File: src/rtl/io_read_port_responder_pkg.sv
// Shared constants and helpers for the I/O read-port responder and its
// write-side counterpart.
package io_read_port_responder_pkg;

    // Every port buffer is a fixed two-entry FIFO.
    localparam int unsigned FIFO_DEPTH = 2;
    localparam int unsigned COUNT_WIDTH = 2;

    localparam logic [COUNT_WIDTH-1:0] COUNT_EMPTY = 2'd0;
    localparam logic [COUNT_WIDTH-1:0] COUNT_FULL  = 2'd2;

    // Empty/full bit encoding seen by the pipeline.
    localparam logic EF_DATA  = 1'b1;
    localparam logic EF_EMPTY = 1'b0;

    // Widest request vector the priority helper handles.
    localparam int unsigned MAX_PORTS = 32;

    // Isolate the lowest set bit of a request vector (one-hot or zero result).
    function automatic logic [MAX_PORTS-1:0] lowest_set_onehot(
        input logic [MAX_PORTS-1:0] req
    );
        return req & (~req + {{(MAX_PORTS-1){1'b0}}, 1'b1});
    endfunction

endpackage

File: src/rtl/io_read_port_responder_fifo2.sv
// Two-entry FIFO buffering producer words for one read port.
module io_port_fifo2
    import io_read_port_responder_pkg::*;
#(
    parameter int unsigned WordWidth = 36
) (
    input  logic                   clk_i,
    input  logic                   rst_i,
    input  logic                   push_i,
    input  logic                   pop_i,
    input  logic [WordWidth-1:0]   data_i,
    output logic [WordWidth-1:0]   head_o,
    output logic [COUNT_WIDTH-1:0] count_o,
    output logic                   ready_o,
    output logic                   ef_o
);

    logic [WordWidth-1:0]   mem_q [FIFO_DEPTH];
    logic [WordWidth-1:0]   mem_d [FIFO_DEPTH];
    logic                   wr_ptr_q, wr_ptr_d;
    logic                   rd_ptr_q, rd_ptr_d;
    logic [COUNT_WIDTH-1:0] count_q, count_d;
    logic                   push_ok;
    logic                   pop_ok;

    // Handshake qualification and status outputs, all from registered state.
    always_comb begin
        ready_o = (count_q < COUNT_FULL) & ~rst_i;
        push_ok = push_i & ready_o;
        pop_ok  = pop_i & (count_q != COUNT_EMPTY);
        head_o  = mem_q[rd_ptr_q];
        count_o = count_q;
        ef_o    = (count_q != COUNT_EMPTY) ? EF_DATA : EF_EMPTY;
    end

    // Next-state for storage, wrap-around pointers and occupancy.
    always_comb begin
        mem_d    = mem_q;
        wr_ptr_d = wr_ptr_q;
        rd_ptr_d = rd_ptr_q;
        count_d  = count_q;
        if (push_ok) begin
            mem_d[wr_ptr_q] = data_i;
            wr_ptr_d        = ~wr_ptr_q;
        end
        if (pop_ok) begin
            rd_ptr_d = ~rd_ptr_q;
        end
        unique case ({push_ok, pop_ok})
            2'b10:   count_d = count_q + 2'd1;
            2'b01:   count_d = count_q - 2'd1;
            default: count_d = count_q;
        endcase
    end

    // Control state resets; stale storage is harmless since count gates it.
    always_ff @(posedge clk_i) begin
        if (rst_i) begin
            wr_ptr_q <= 1'b0;
            rd_ptr_q <= 1'b0;
            count_q  <= COUNT_EMPTY;
        end else begin
            wr_ptr_q <= wr_ptr_d;
            rd_ptr_q <= rd_ptr_d;
            count_q  <= count_d;
        end
    end

    // Storage registers, written only on an accepted push.
    always_ff @(posedge clk_i) begin
        mem_q <= mem_d;
    end

endmodule

File: src/rtl/io_read_port_responder.sv
// Peripheral endpoint of the CPU I/O read ports: per-port buffering, strobe
// priority select, registered read data and sticky error flags.
module io_read_port_responder #(
    parameter int unsigned WORD_WIDTH  = 36,
    parameter int unsigned PORT_COUNT  = 4,
    parameter int unsigned FIFO_DEPTH  = 2,
    parameter int unsigned COUNT_WIDTH = 2
) (
    input  logic                             clock,
    input  logic                             reset,
    input  logic [PORT_COUNT-1:0]            active,
    output logic [WORD_WIDTH-1:0]            cpu_data,
    output logic                             cpu_data_valid,
    output logic [PORT_COUNT-1:0]            cpu_ef,
    input  logic [PORT_COUNT*WORD_WIDTH-1:0] in_data,
    input  logic [PORT_COUNT-1:0]            in_valid,
    output logic [PORT_COUNT-1:0]            in_ready,
    output logic [PORT_COUNT-1:0]            underrun,
    output logic                             multi_hit
);
    import io_read_port_responder_pkg::*;

    // Buffer geometry is fixed; reject anything else at elaboration.
    if (FIFO_DEPTH != io_read_port_responder_pkg::FIFO_DEPTH) begin : g_bad_depth
        $error("io_read_port_responder: FIFO_DEPTH must be 2");
    end
    if (COUNT_WIDTH != io_read_port_responder_pkg::COUNT_WIDTH) begin : g_bad_count
        $error("io_read_port_responder: COUNT_WIDTH must be 2");
    end
    if (PORT_COUNT > MAX_PORTS || PORT_COUNT == 0) begin : g_bad_ports
        $error("io_read_port_responder: PORT_COUNT out of range");
    end

    logic [WORD_WIDTH-1:0]  port_head  [PORT_COUNT];
    logic [COUNT_WIDTH-1:0] port_count [PORT_COUNT];

    logic [MAX_PORTS-1:0]  active_ext;
    logic [MAX_PORTS-1:0]  served_ext;
    logic [PORT_COUNT-1:0] served;
    logic [PORT_COUNT-1:0] pop_en;
    logic [PORT_COUNT-1:0] empty_hit;

    logic [WORD_WIDTH-1:0] cpu_data_q, cpu_data_d;
    logic                  cpu_data_valid_q, cpu_data_valid_d;
    logic [PORT_COUNT-1:0] underrun_q, underrun_d;
    logic                  multi_hit_q, multi_hit_d;

    assign active_ext = MAX_PORTS'(active);
    assign served_ext = lowest_set_onehot(active_ext);
    assign served     = served_ext[PORT_COUNT-1:0];

    // Upper priority bits are always zero for a narrower strobe vector.
    if (PORT_COUNT < MAX_PORTS) begin : g_served_hi
        logic unused_served_hi;
        assign unused_served_hi = ^served_ext[MAX_PORTS-1:PORT_COUNT];
    end

    for (genvar g = 0; g < PORT_COUNT; g++) begin : g_port
        io_port_fifo2 #(
            .WordWidth (WORD_WIDTH)
        ) u_fifo (
            .clk_i   (clock),
            .rst_i   (reset),
            .push_i  (in_valid[g]),
            .pop_i   (pop_en[g]),
            .data_i  (in_data[g*WORD_WIDTH +: WORD_WIDTH]),
            .head_o  (port_head[g]),
            .count_o (port_count[g]),
            .ready_o (in_ready[g]),
            .ef_o    (cpu_ef[g])
        );
    end

    // Served port pops if it holds data, otherwise it records an underrun.
    always_comb begin
        pop_en    = '0;
        empty_hit = '0;
        for (int i = 0; i < PORT_COUNT; i++) begin
            if (served[i]) begin
                if (port_count[i] != COUNT_EMPTY) begin
                    pop_en[i] = 1'b1;
                end else begin
                    empty_hit[i] = 1'b1;
                end
            end
        end
    end

    // Next read word (one-hot mux of the popped head) and sticky flags.
    always_comb begin
        cpu_data_d = '0;
        for (int i = 0; i < PORT_COUNT; i++) begin
            if (pop_en[i]) begin
                cpu_data_d = cpu_data_d | port_head[i];
            end
        end
        cpu_data_valid_d = |pop_en;
        underrun_d       = underrun_q | empty_hit;
        // Any strobe bit beyond the served one means several were raised.
        multi_hit_d      = multi_hit_q | (|(active & ~served));
    end

    // Output register and sticky flags, cleared only by reset.
    always_ff @(posedge clock) begin
        if (reset) begin
            cpu_data_q       <= '0;
            cpu_data_valid_q <= 1'b0;
            underrun_q       <= '0;
            multi_hit_q      <= 1'b0;
        end else begin
            cpu_data_q       <= cpu_data_d;
            cpu_data_valid_q <= cpu_data_valid_d;
            underrun_q       <= underrun_d;
            multi_hit_q      <= multi_hit_d;
        end
    end

    assign cpu_data       = cpu_data_q;
    assign cpu_data_valid = cpu_data_valid_q;
    assign underrun       = underrun_q;
    assign multi_hit      = multi_hit_q;

endmodule

File: config.mk
export PLATFORM = asap7
export DESIGN_NAME = io_read_port_responder
export DESIGN_NICKNAME = d
export VERILOG_FILES = /design/src/rtl/io_read_port_responder_pkg.sv /design/src/rtl/io_read_port_responder_fifo2.sv /design/src/rtl/io_read_port_responder.sv
export SDC_FILE = /design/constraint.sdc
export NUM_CORES = 1
export LEC_CHECK = 0
export BUFFER_PORTS_ARGS = -buffer_cell BUFx4_ASAP7_75t_R
export CAP_MARGIN = 20
export CORE_ASPECT_RATIO = 1.25
export CORE_MARGIN = 2.5
export CORE_UTILIZATION = 43
export CORNER = BC
export DETAILED_ROUTE_END_ITERATION = 10
export MAX_ROUTING_LAYER = M5
export PLACE_DENSITY = 0.75
export SLEW_MARGIN = 0
export SYNTH_ARGS = -nofsm -noshare
export SYNTH_HDL_FRONTEND = slang
export SYNTH_SLANG_ARGS = --single-unit
File: constraint.sdc
# times in ps, capacitances in fF
create_clock -name clock -period 205 [get_ports clock]
set_input_delay 10.25 -clock clock [delete_from_list [all_inputs] [get_ports clock]]
set_output_delay 10.25 -clock clock [all_outputs]
set_load 0.5 [all_outputs]
# Word level (Yosys, flattened, before mapping)
# Cells that the tools add are included.
# W data, S select, Z words.
[classes]
addsub = 9
magnitude_cmp = 16
eq_ne = 8
n_mux = 48
bitwise_logic = 38
n_reduce_logical = 14
[ops]
columns = ["op", "count"]
rows = [
  ["$mux W36", 20],
  ["$bwmux W72", 4],
  ["$demux W36 S1", 4],
  ["$or A36 B36 Y36", 3],
  ["$ge A2 B2 Y1 const B", 8],
  ["$mux W1", 16],
  ["$not A1 Y2", 8],
  ["$pmux W2 S2", 4],
  ["$reduce_bool A2 Y1", 8],
  ["$and A1 B1 Y1", 12],
  ["$not A1 Y1", 9],
  ["$add A2 B1 Y2 const B", 4],
  ["$and A4 B4 Y4", 2],
  ["$eq A2 B1 Y1 const B", 4],
  ["$eq A2 B2 Y1 const B", 4],
  ["$lt A2 B1 Y1 const B", 4],
  ["$lt A2 B2 Y1 const B", 4],
  ["$not A4 Y4", 2],
  ["$reduce_or A4 Y1", 2],
  ["$sub A2 B1 Y2 const B", 4],
  ["$add A4 B1 Y4 const B", 1],
  ["$logic_and A1 B1 Y1", 4],
  ["$or A4 B4 Y4", 1],
  ["$or A1 B1 Y1", 1],
]
[word_totals]
regBits = 346
output_inout_bits = 50
wordCells = 157

# Depth between registers and ports, before layout
# Gate-level depths: netlist (run 1).
[depth]
depth_word = 11
ltp_mapped = 8
depth_no_buf = 4

# Hierarchy
# Synthesis (run 1) repeated with hierarchy kept, for this count alone.
[hier_totals]
cells_unflattened = 2040
hier_area_um2 = 249.128
[modules_own_cells]
columns = ["mod", "instances", "cells_per_inst", "area_each_um2"]
rows = [
  ["io_port_fifo2 (g_port[0].u_fifo ...)", 3, 430, 52.925],
  ["io_port_fifo2 (g_port[3].u_fifo)", 1, 430, 53.057],
  ["io_read_port_responder", 1, 320, 37.296],
]

# Least setup slack after synthesis (run 1)
# No wires, ideal clock.
[synth_path]
path_type = "register to register"
start = "register g_port[0].u_fifo.count_q[0]"
end = "register cpu_data_q[10], in the netlist cpu_data[10]"
setup_ps = 15.0
arrival_time_ps = 148.7
t_required_ps = 190.0
setup_slack_ps = 41.3
path_stages_with_launch = 7
n_path_buf = 2
period_less_slack_ps = 163.7
path_cell_list = "DFFHQNx1 -> NAND2x2 -> AND2x2 -> BUFx3 -> BUFx3 -> AO32x1 -> AO21x2"
[synth_between]
elab_chain_len = 10
[synth_rtl]
columns = ["element", "line_no", "source"]
rows = [
  ["start: declaration", "io_read_port_responder_fifo2.sv:22", "logic [COUNT_WIDTH-1:0] count_q, count_d;"],
  ["start signal: assignment", "io_read_port_responder_fifo2.sv:65", "count_q <= count_d;"],
  ["$reduce_bool A2 Y1 *", "--", ""],
  ["$mux W1 *", "--", ""],
  ["via g_port[0].u_fifo.ef_o", "io_read_port_responder_fifo2.sv:15", "output logic ef_o"],
  ["$mux W1 *", "io_read_port_responder.sv:79", "if (served[i]) begin"],
  ["$mux W36 *", "io_read_port_responder.sv:93", "if (pop_en[i]) begin"],
  ["$or A36 B36 Y36", "io_read_port_responder.sv:94", "cpu_data_d = cpu_data_d | port_head[i];"],
  ["$mux W36 *", "io_read_port_responder.sv:93", ""],
  ["$or A36 B36 Y36", "io_read_port_responder.sv:94", ""],
  ["$mux W36 *", "io_read_port_responder.sv:93", ""],
  ["$or A36 B36 Y36", "io_read_port_responder.sv:94", ""],
  ["$mux W36 *", "io_read_port_responder.sv:93", ""],
  ["end signal: assignment", "io_read_port_responder.sv:111", "cpu_data_q <= cpu_data_d;"],
  ["end: declaration", "io_read_port_responder.sv:43", "logic [WORD_WIDTH-1:0] cpu_data_q, cpu_data_d;"],
]
# The timed path passes the listed nets; every way through them passes the cells marked *.
# A chain may end at the register's enable or synchronous reset.

# Worst setup path after layout (run 1)
[layout_path]
start = "register g_port[1].u_fifo.count_q[1]"
end = "register cpu_data_q[14], in the netlist cpu_data[14]"
[layout_between]
elab_chain_len = 8
[layout_rtl]
columns = ["element", "line_no", "source"]
rows = [
  ["start: declaration", "io_read_port_responder_fifo2.sv:22", ""],
  ["start signal: assignment", "io_read_port_responder_fifo2.sv:65", ""],
  ["$reduce_bool A2 Y1 *", "io_read_port_responder.sv:80", "if (port_count[i] != COUNT_EMPTY) begin"],
  ["$mux W1 *", "io_read_port_responder.sv:80", ""],
  ["$mux W1 *", "io_read_port_responder.sv:79", ""],
  ["$mux W36 *", "io_read_port_responder.sv:93", ""],
  ["$or A36 B36 Y36", "io_read_port_responder.sv:94", ""],
  ["$mux W36 *", "io_read_port_responder.sv:93", ""],
  ["$or A36 B36 Y36", "io_read_port_responder.sv:94", ""],
  ["$mux W36 *", "io_read_port_responder.sv:93", ""],
]
# Mark *: on every way between the ends. The rest lies on a longest branch, timed or not.

==> flow_summary.toml, run 1 <==
[run_status]
outcome = "finished, final reports clean"

[drt]
wl_per_cell_um = 1.967
dr.first_iter.drc_count = 346
via_per_inst = 6.290
route.detailed.drc = 0
drtAntennaViolNets = 0
drt_wl_total_mm = 5.538
vias = 17706
firstDrtPassIters = 4

[clock_network]
cts_tree = "built"
numCtsBuffers = 18
clockRootBuffer = "BUFx8"
clk_pin_slew_ps = 15
cts_setup_buffers = 0
holdBufCountCts = 415
clock_path_buffers = 3
clk_latency_ps = 67
htree_num_levels = 1
cts_num_sinks = 346
ctsResizeCount = 0

[setup_path]
critPathCaptureType = "register"
crit_fanout = 38
critPathBufInv = 1
cpMaxStageDelayCell = "DFFHQNx1"
cp_cell_sequence = "NAND2x2 -> AND3x1 -> BUFx3 -> AO32x1 -> AO21x2"
critical_path_class = "register to register"
cp-start-kind = "register"
worst_path_largest_cell_delay_ps = 50
critPathTopFamily = "flip-flops"
critPathArrivalTime_ps = 248
cp_data_required_time_ps = 261

[yosys]
synth_top_area_share_pct = 45.59
yosys.area_share.simple_pct = 20.95
synth_top_cells_by_area = "DFFHQNx1 46%, NOR2x1 16%, AO21x1 13%"
syn_nets = 1872
synth-compound-area-share_pct = 23.25
synth_area_leader_cell = "DFFHQNx1"
async_flop_share_pct = 0
synth_cells = 1718
synth_seq_cells = 346
yosysMostFrequentCell = "NOR2x1"
synth_xor_area_share_pct = 0.5073
syn-cell-area_um2 = 221.3
synth_comb_area_leader = "compound AO/OA/AOI/OAI gates"
yosysWarnings = 1
synthTopCellsByCount = "401 x NOR2x1, 346 x DFFHQNx1, 317 x AO21x1"
synth-main-ff-cell = "DFFHQNx1"
ys_types = 31
postSynthAreaPerCell_um2 = 0.1288
synthAdderAreaFrac_pct = 0.05929
synth_seq_area_share_pct = 45.59

[sta]
period_share_pct = 93.84
rsz0062_at_grt = "no"
tightest_slew_ps = 87.22
fmax_mhz = 5198
skew_ps = 6.658
finalMaxSlewViolations = 0
period_minus_slack_ps = 192.4
hold_viol = 0
setup_viol_count_final = 0
relSlewSlack_pct = 72.74
finalSetupTns_ps = 0
whs_ps = 2.032

[pwr]
powerDensity_mw_per_mm2 = 28700
power_frac_comb_pct = 29.6
p_sw_w = 0.002401
internal_power_w = 0.006276
power.share.clock_pct = 21.6
p_total_w = 0.008677
peakVddDrop_mv = 16.46
p_leak_nw = 183.7
power_frac_seq_pct = 48.8
swShare_pct = 27.67

[job]
drv_cap = 0

[floorplanning]
die_w_um = 25.29
core_area_um2 = 508.5
io_pins = 204
start_util_pct = 43.52
fp.dieH_um = 30.36
num_rows = 93
die-area_um2 = 767.9

[global_routing]
grt.total_usage_pct = 10.20
grt_overflow_total = 0
grt_pass1_wl_mm = 7.956
grt_pass1_vias = 15529
grt_start_max_net_pins = 46

[hold_path]
hold_path_class = "input port to register"

[placement]
io_buffer_count = 203
gp_congestion = 0.6454
hpwl_mm = 3.771

[final_layout]
diodes = 0
drive_above_1_share_pct = 46.79
final_nets = 2771
areaGrowthSynthToFinish_pct = 36.62
-- final timing paths --
check | slack, ps | to | startpoint | depth (start not counted)
worst max-delay path | 13 | cpu_data[14] | g_port[1].u_fifo.count_o[1] | 5
worst max register to register | 13 | cpu_data[14] | g_port[1].u_fifo.count_o[1] | 5
worst min-delay path | 2 | g_port[3].u_fifo.mem_q[11] | in_data[119] | 5
worst min register to register | 47 | multi_hit | multi_hit | 2
-- area by class of cell --
class	count	area, um^2
inverters	169	7.480
clock buffers	27	7.057
repair buffers	1016	81.88
multi-input cells	1066	99.14
clock inverters	5	0.4374
flip-flops and latches	346	100.9
fillers	2526	206.1
well taps	186	5.424
-- power by group through the flow --
stage / logic, W / clock network [W] / registers (W)
after floorplan: 0.00166 / 0 / 0.00426
after global placement: 0.00190 / 0 / 0.00430
after detailed placement: 0.00192 / 0 / 0.00431
after CTS: 0.00230 / 0.00189 / 0.00423
after global routing: 0.00268 / 0.00196 / 0.00427
final: 0.00257 / 0.00188 / 0.00423
-- routing by layer --
metal	track usage, %	vias to the layer above	wire [um]
M5	3.132	0	247
M4	2.110	171	470
M3	15.67	912	2728
M7	-	-	0
M1	-	7386	-
M2	17.26	9237	2090
M6	-	0	0
-- worst reg2reg max path, stage by stage, from the launching register on --
cell and delay (ps):
DFFHQNx1 50, NAND2x2 17, AND3x1 19, BUFx3 27, AO32x1 50, AO21x2 19
-- cells by family (layout without fill, tap and decap cells) --
kind of cell,after synthesis,after routing
AO/OA/AOI/OAI,534,534
XOR/XNOR,7,7
flip-flops,346,346
adder cells (fa/ha/maj),1,1
AND/OR/NAND/NOR,524,524
buffers and inverters,306,1217
-- cells in the final DEF, fill, tap and decap left out, types with 50 or more instances in the layout --
cell type  synthesis  layout
BUFx2             75     749
BUFx3             43      50
AO21x1           317     317
NOR2x1           401     401
AO32x1            72      72
NAND2x1           73      73
INVx1            167     167
DFFHQNx1         346     343
AO21x2           126     126
BUFx4              0     203
-- metrics by stage --
stage	instance area (um^2)	setup slack, ps	cells	util (%)
final	302.4	12.63	2815	59.46
after CTS	278.2	16.42	2483	54.70
after detailed placement	240.4	18.41	2036	47.28
after floorplan	221.3	41.30	1718	-
after global placement	240.4	18.97	2036	47.28
after global routing	302.4	6.732	2815	59.46
-- sequential cells by signal, indices dropped and copies added (netlist names) --
signal	cells
g_port.u_fifo.wr_ptr_q	4
cpu_data_valid	1
cpu_data	36
g_port.u_fifo.rd_ptr_q	4
g_port.u_fifo.count_o	8
underrun	4
multi_hit	1
g_port.u_fifo.mem_q	288
Power figures use the tool's default switching activity.
==> run 2, diff against run 1 <==
--- a/config.mk
+++ b/config.mk
@@ -15,4 +15,5 @@
 export MAX_ROUTING_LAYER = M5
 export PLACE_DENSITY = 0.75
+export RECOVER_POWER = 50
 export SLEW_MARGIN = 0
 export SYNTH_ARGS = -nofsm -noshare
==> constraint.sdc (replaced) <==
# times in ps, capacitances in fF
create_clock -name clock -period 205 [get_ports clock]
set_input_delay 30.75 -clock clock [delete_from_list [all_inputs] [get_ports clock]]
set_output_delay 30.75 -clock clock [all_outputs]
set_load 0.5 [all_outputs]
==> flow_summary.toml, run 2 (synthesis gave the netlist of run 1 again) <==
[final_layout]
areaGrowthSynthToFinish_pct = 21.61
final_nets = 2319
stdcell_area_um2 = 269.1
diodes = 0
mostFrequentLayoutCells = "401 x NOR2x1, 340 x DFFHQNx1, 330 x BUFx2"
drive_above_1_share_pct = 35.46
largest_register_ffs = 288
layout_commonest_cell = "NOR2x1"
regMostFlops = "g_port.u_fifo.mem_q"

[floorplanning]
start_util_pct = 43.52
core_area_um2 = 508.5
fp.dieH_um = 30.36
die_w_um = 25.29
io_pins = 204
num_rows = 93
die-area_um2 = 767.9

[sta]
relSlewSlack_pct = 64.50
hold_viol = 0
period_minus_slack_ps = 200.6
setup_viol_count_final = 0
finalMaxSlewViolations = 0
fmax_mhz = 4985
period_share_pct = 97.86
rsz0062_at_grt = "no"
skew_ps = 8.148
finalSetupTns_ps = 0
tightest_slew_ps = 113.6
layout_setup_ws_ps = 4.391
whs_ps = 1.940

[hold_path]
hold_path_class = "input port to register"
hold_depth = 4

[drt]
wl_per_cell_um = 2.091
vias = 15546
m4WireLength_um = 411
firstDrtPassIters = 6
drt_wl_total_mm = 4.942
drtAntennaViolNets = 0
via_per_inst = 6.579
m3_length_mm = 2.278
m2_length_mm = 2.009
dr.first_iter.drc_count = 247
route.detailed.drc = 0

[setup_path]
cpMaxStageDelayCell = "AND4x1"
critPathBufInv = 1
critPathArrivalTime_ps = 264
critPathCaptureType = "register"
crit_cells = 4
cp_cell_sequence = "AND4x1 -> BUFx2 -> NOR2x1 -> AO21x1"
critical_path_class = "register to register"
worst_path_largest_cell_delay_ps = 68
cp-start-kind = "register"
crit_fanout = 13
reg2reg_depth = 4
cp_data_required_time_ps = 269
critPathTopFamily = "simple AND/OR/NAND/NOR gates"

[global_routing]
grt_start_max_net_pins = 57
grt_overflow_total = 0
grt_pass1_wl_mm = 7.569
grt.total_usage_pct = 9.671
grt_pass1_vias = 14656

[placement]
gp_congestion = 0.6213
io_buffer_count = 203
dp_slack_ps = 11.29
hpwl_mm = 3.726
place_area_um2 = 240.8

[pwr]
peakVddDrop_mv = 9.632
powerDensity_mw_per_mm2 = 30510
p_leak_nw = 162.8
p_total_w = 0.008213

[clock_network]
clock_path_buffers = 3
numCtsBuffers = 18
cts_tree = "built"
cts_setup_buffers = 0
cts_num_sinks = 346
clk_pin_slew_ps = 22
clk_latency_ps = 68
clockRootBuffer = "BUFx8"
htree_num_levels = 1

[run_status]
outcome = "finished, final reports clean"

[job]
drv_cap = 0
## run 2: cell types whose count changed in the layout (fill, tap and decap cells not counted)
cell / change
INVx3: -1
BUFx3: -31
DFFHQNx2: +3
INVx2: -1
DFFHQNx1: -3
AND4x1: +8
INVx1: +1
BUFx6f: -2
INVx6: -1
INVx5: -1
BUFx2: -419
BUFx12: +3
AND4x2: -8
## run 2: worst paths after layout
check | slack, ps | startpoint | endpoint
worst min-delay path | 2 | in_data[36] | g_port[1].u_fifo.mem_q[0]
worst max-delay path | 4 | g_port[0].u_fifo.count_o[1] | g_port[0].u_fifo.mem_q[34]
worst min register to register | 47 | underrun[0] | underrun[0]
worst max register to register | 4 | g_port[0].u_fifo.count_o[1] | g_port[0].u_fifo.mem_q[34]
## run 2: report_power, final
part           internal [W]  switching (W)
logic               0.00126       0.000795
clock network       0.00106       0.000876
registers           0.00368       0.000550
## run 2: cell type report
cell class                 instances  area [um^2]
tap                              186        5.424
timing repair buffer             564        48.33
multi-input combinational       1066        99.03
fill                            2567        239.3
inverter                         169        7.465
sequential                       346        101.0
clock inverter                     2       0.1458
clock buffer                      30        7.757
## run 2: metal layers
metal	share of wire [%]	track usage, %	up-vias
M7	0	-	-
M6	0	-	0
M5	4.9	2.403	0
M4	8.3	1.910	153
M3	46	14.82	714
M2	41	17.01	8197
M1	-	-	6482
## run 2: what timing repair did
item / in CTS / in global routing
setup endpoints to repair: 0 / 3
resized for setup: 0 / 3
hold buffers: 300 / 0
hold endpoints to repair: 300 / 0
## run 2: metrics by stage
step / utilization [%] / std cells
after global routing: 52.93 / 2363
after floorplan: - / 1718
after global placement: 47.35 / 2031
after detailed placement: 47.35 / 2031
after CTS: 53.21 / 2363
final: 52.93 / 2363
## run 2: worst reg2reg max path, stage delays in order (launching register included)
cell and delay, ps:
DFFHQNx2 56, AND4x1 69, BUFx2 44, NOR2x1 12, AO21x1 16
==> run 3, diff against run 2 <==
- clock period: 205 -> 220 ps (I/O delays scaled with it)
==> flow_summary.toml, run 3 (synthesis gave the netlist of run 1 again) <==
[setup_path]
reg2reg_depth = 4
cp_cell_sequence = "AND4x1 -> BUFx2 -> NOR2x1 -> AO21x1"
critPathCaptureType = "register"
reg2reg_slack_ps = 14
r2r-start = "g_port[1].u_fifo.count_o[1]"
critPathArrivalTime_ps = 268
cp_data_required_time_ps = 282
r2r-end = "g_port[1].u_fifo.mem_q[8]"
worst_path_largest_cell_delay_ps = 60
critPathBufInv = 1
critPathTopFamily = "flip-flops"
critical_path_class = "register to register"
cp-start-kind = "register"
crit_fanout = 29
cpMaxStageDelayCell = "DFFHQNx1"

[final_layout]
mostFrequentLayoutCells = "401 x NOR2x1, 343 x DFFHQNx1, 325 x BUFx2"
final_nets = 2311
diodes = 0
drive_above_1_share_pct = 35.10
layout_commonest_cell = "NOR2x1"
largest_register_ffs = 288
areaGrowthSynthToFinish_pct = 21.20
final_cells = 2354
regMostFlops = "g_port.u_fifo.mem_q"

[drt]
dr.first_iter.drc_count = 394
drt_wl_total_mm = 4.976
route.detailed.drc = 0
vias = 15634
m4WireLength_um = 438
drtAntennaViolNets = 0
m3_length_mm = 2.292
m2_length_mm = 1.978
wl_per_cell_um = 2.114
via_per_inst = 6.641
firstDrtPassIters = 4

[hold_path]
min_to = "multi_hit"
hold_path_class = "input port to register"
hold_start = "active[3]"
hold_depth = 4

[clock_network]
cts_setup_buffers = 0
clk_pin_slew_ps = 15
cts_num_sinks = 346
numCtsBuffers = 18
ctsResizeCount = 0
htree_num_levels = 1
clk_latency_ps = 70
clock_path_buffers = 3
clockRootBuffer = "BUFx8"
cts_tree = "built"

[floorplanning]
io_pins = 204
num_rows = 93
die-area_um2 = 767.9
start_util_pct = 43.52
core_area_um2 = 508.5
fp.dieH_um = 30.36
die_w_um = 25.29

[placement]
dp_slack_ps = 21.07
dp.cells = 2024
io_buffer_count = 203
hpwl_mm = 3.701
gp_congestion = 0.6043

[pwr]
power_frac_comb_pct = 25.1
peakVddDrop_mv = 8.269
p_leak_nw = 162.1
power.share.clock_pct = 23.1
powerDensity_mw_per_mm2 = 28340
power_frac_seq_pct = 51.8
internal_power_w = 0.005525
swShare_pct = 27.32
p_sw_w = 0.002076

[global_routing]
gr-usage-m4_pct = 2.125
grt.total_usage_pct = 9.812
grt_start_max_net_pins = 54
grt_pass1_vias = 14890
grt-busiest-layer = "M2"
grt_util_m3_pct = 14.89
grt_pass1_wl_mm = 7.686
use_m2_pct = 17.07
grt_overflow_total = 0

[run_status]
outcome = "finished, final reports clean"

[sta]
period_minus_slack_ps = 206.3
setup_viol_count_final = 0
rsz0062_at_grt = "no"
hold_viol = 0
period_share_pct = 93.76
finalSetupTns_ps = 0
finalMaxSlewViolations = 0
relSlewSlack_pct = 66.75
skew_ps = 8.503
fmax_mhz = 4848
tightest_slew_ps = 106.4
layout_setup_ws_ps = 13.72

[job]
drv_cap = 0
==> run 3: per-stage QoR <==
stage	hold WS (ps)	utilization, %	instance area, um^2	power (W)
2_1_floorplan	36.58	-	221.3	0.005516
3_3_place_gp	46.25	47.12	239.6	0.005770
3_5_place_dp	46.55	47.12	239.6	0.005804
4_1_cts	0.8791	52.89	268.9	0.007632
5_1_grt	1.637	52.75	268.2	0.007808
6_report	4.807	52.75	268.2	0.007601
==> run 3: power by group through the flow <==
stage	registers, W	clock network, W	logic, W
floorplan	0.00397	0	0.00155
global placement	0.00401	0	0.00176
detailed placement	0.00402	0	0.00179
CTS	0.00395	0.00177	0.00192
global route	0.00397	0.00183	0.00200
finish	0.00394	0.00175	0.00191
==> run 3: routing by layer <==
layer | up-vias | part of all wire (%)
M7 | - | 0
M6 | 0 | 0
M5 | 0 | 5.3
M4 | 158 | 8.8
M3 | 718 | 46
M2 | 8293 | 40
M1 | 6465 | -
==> run 3: worst max-delay path by stage <==
stage	startpoint	endpoint	slack, ps	depth (start not counted)
detailed placement	reset	g_port[0].u_fifo.mem_q[44]	21	6
global placement	reset	g_port[0].u_fifo.mem_q[45]	23	6
finish	g_port[1].u_fifo.count_o[1]	g_port[1].u_fifo.mem_q[8]	14	4
global route	g_port[1].u_fifo.count_o[1]	g_port[1].u_fifo.mem_q[43]	6	4
CTS	g_port[2].u_fifo.count_o[1]	cpu_ef[2]	11	2
floorplan	reset	in_ready[0]	47	7
==> run 3: cell type report <==
class	instances	area (um^2)
clock inverter	3	0.2479
inverter	169	7.480
sequential	346	100.9
clock buffer	28	7.290
multi-input combinational	1066	99.03
timing repair buffer	556	47.82
tap	186	5.424
fill	2561	240.2
==> run 3: worst min-delay path, cell delays in order <==
cell     delay, ps
BUFx4           17
INVx1           10
AOI22x1          7
OA21x2          16
==> run 3: repair_timing <==
action	4_1_cts	5_1_grt
endpoints found under the setup margin	0	0
hold buffers	299	0
hold endpoints to repair	296	0
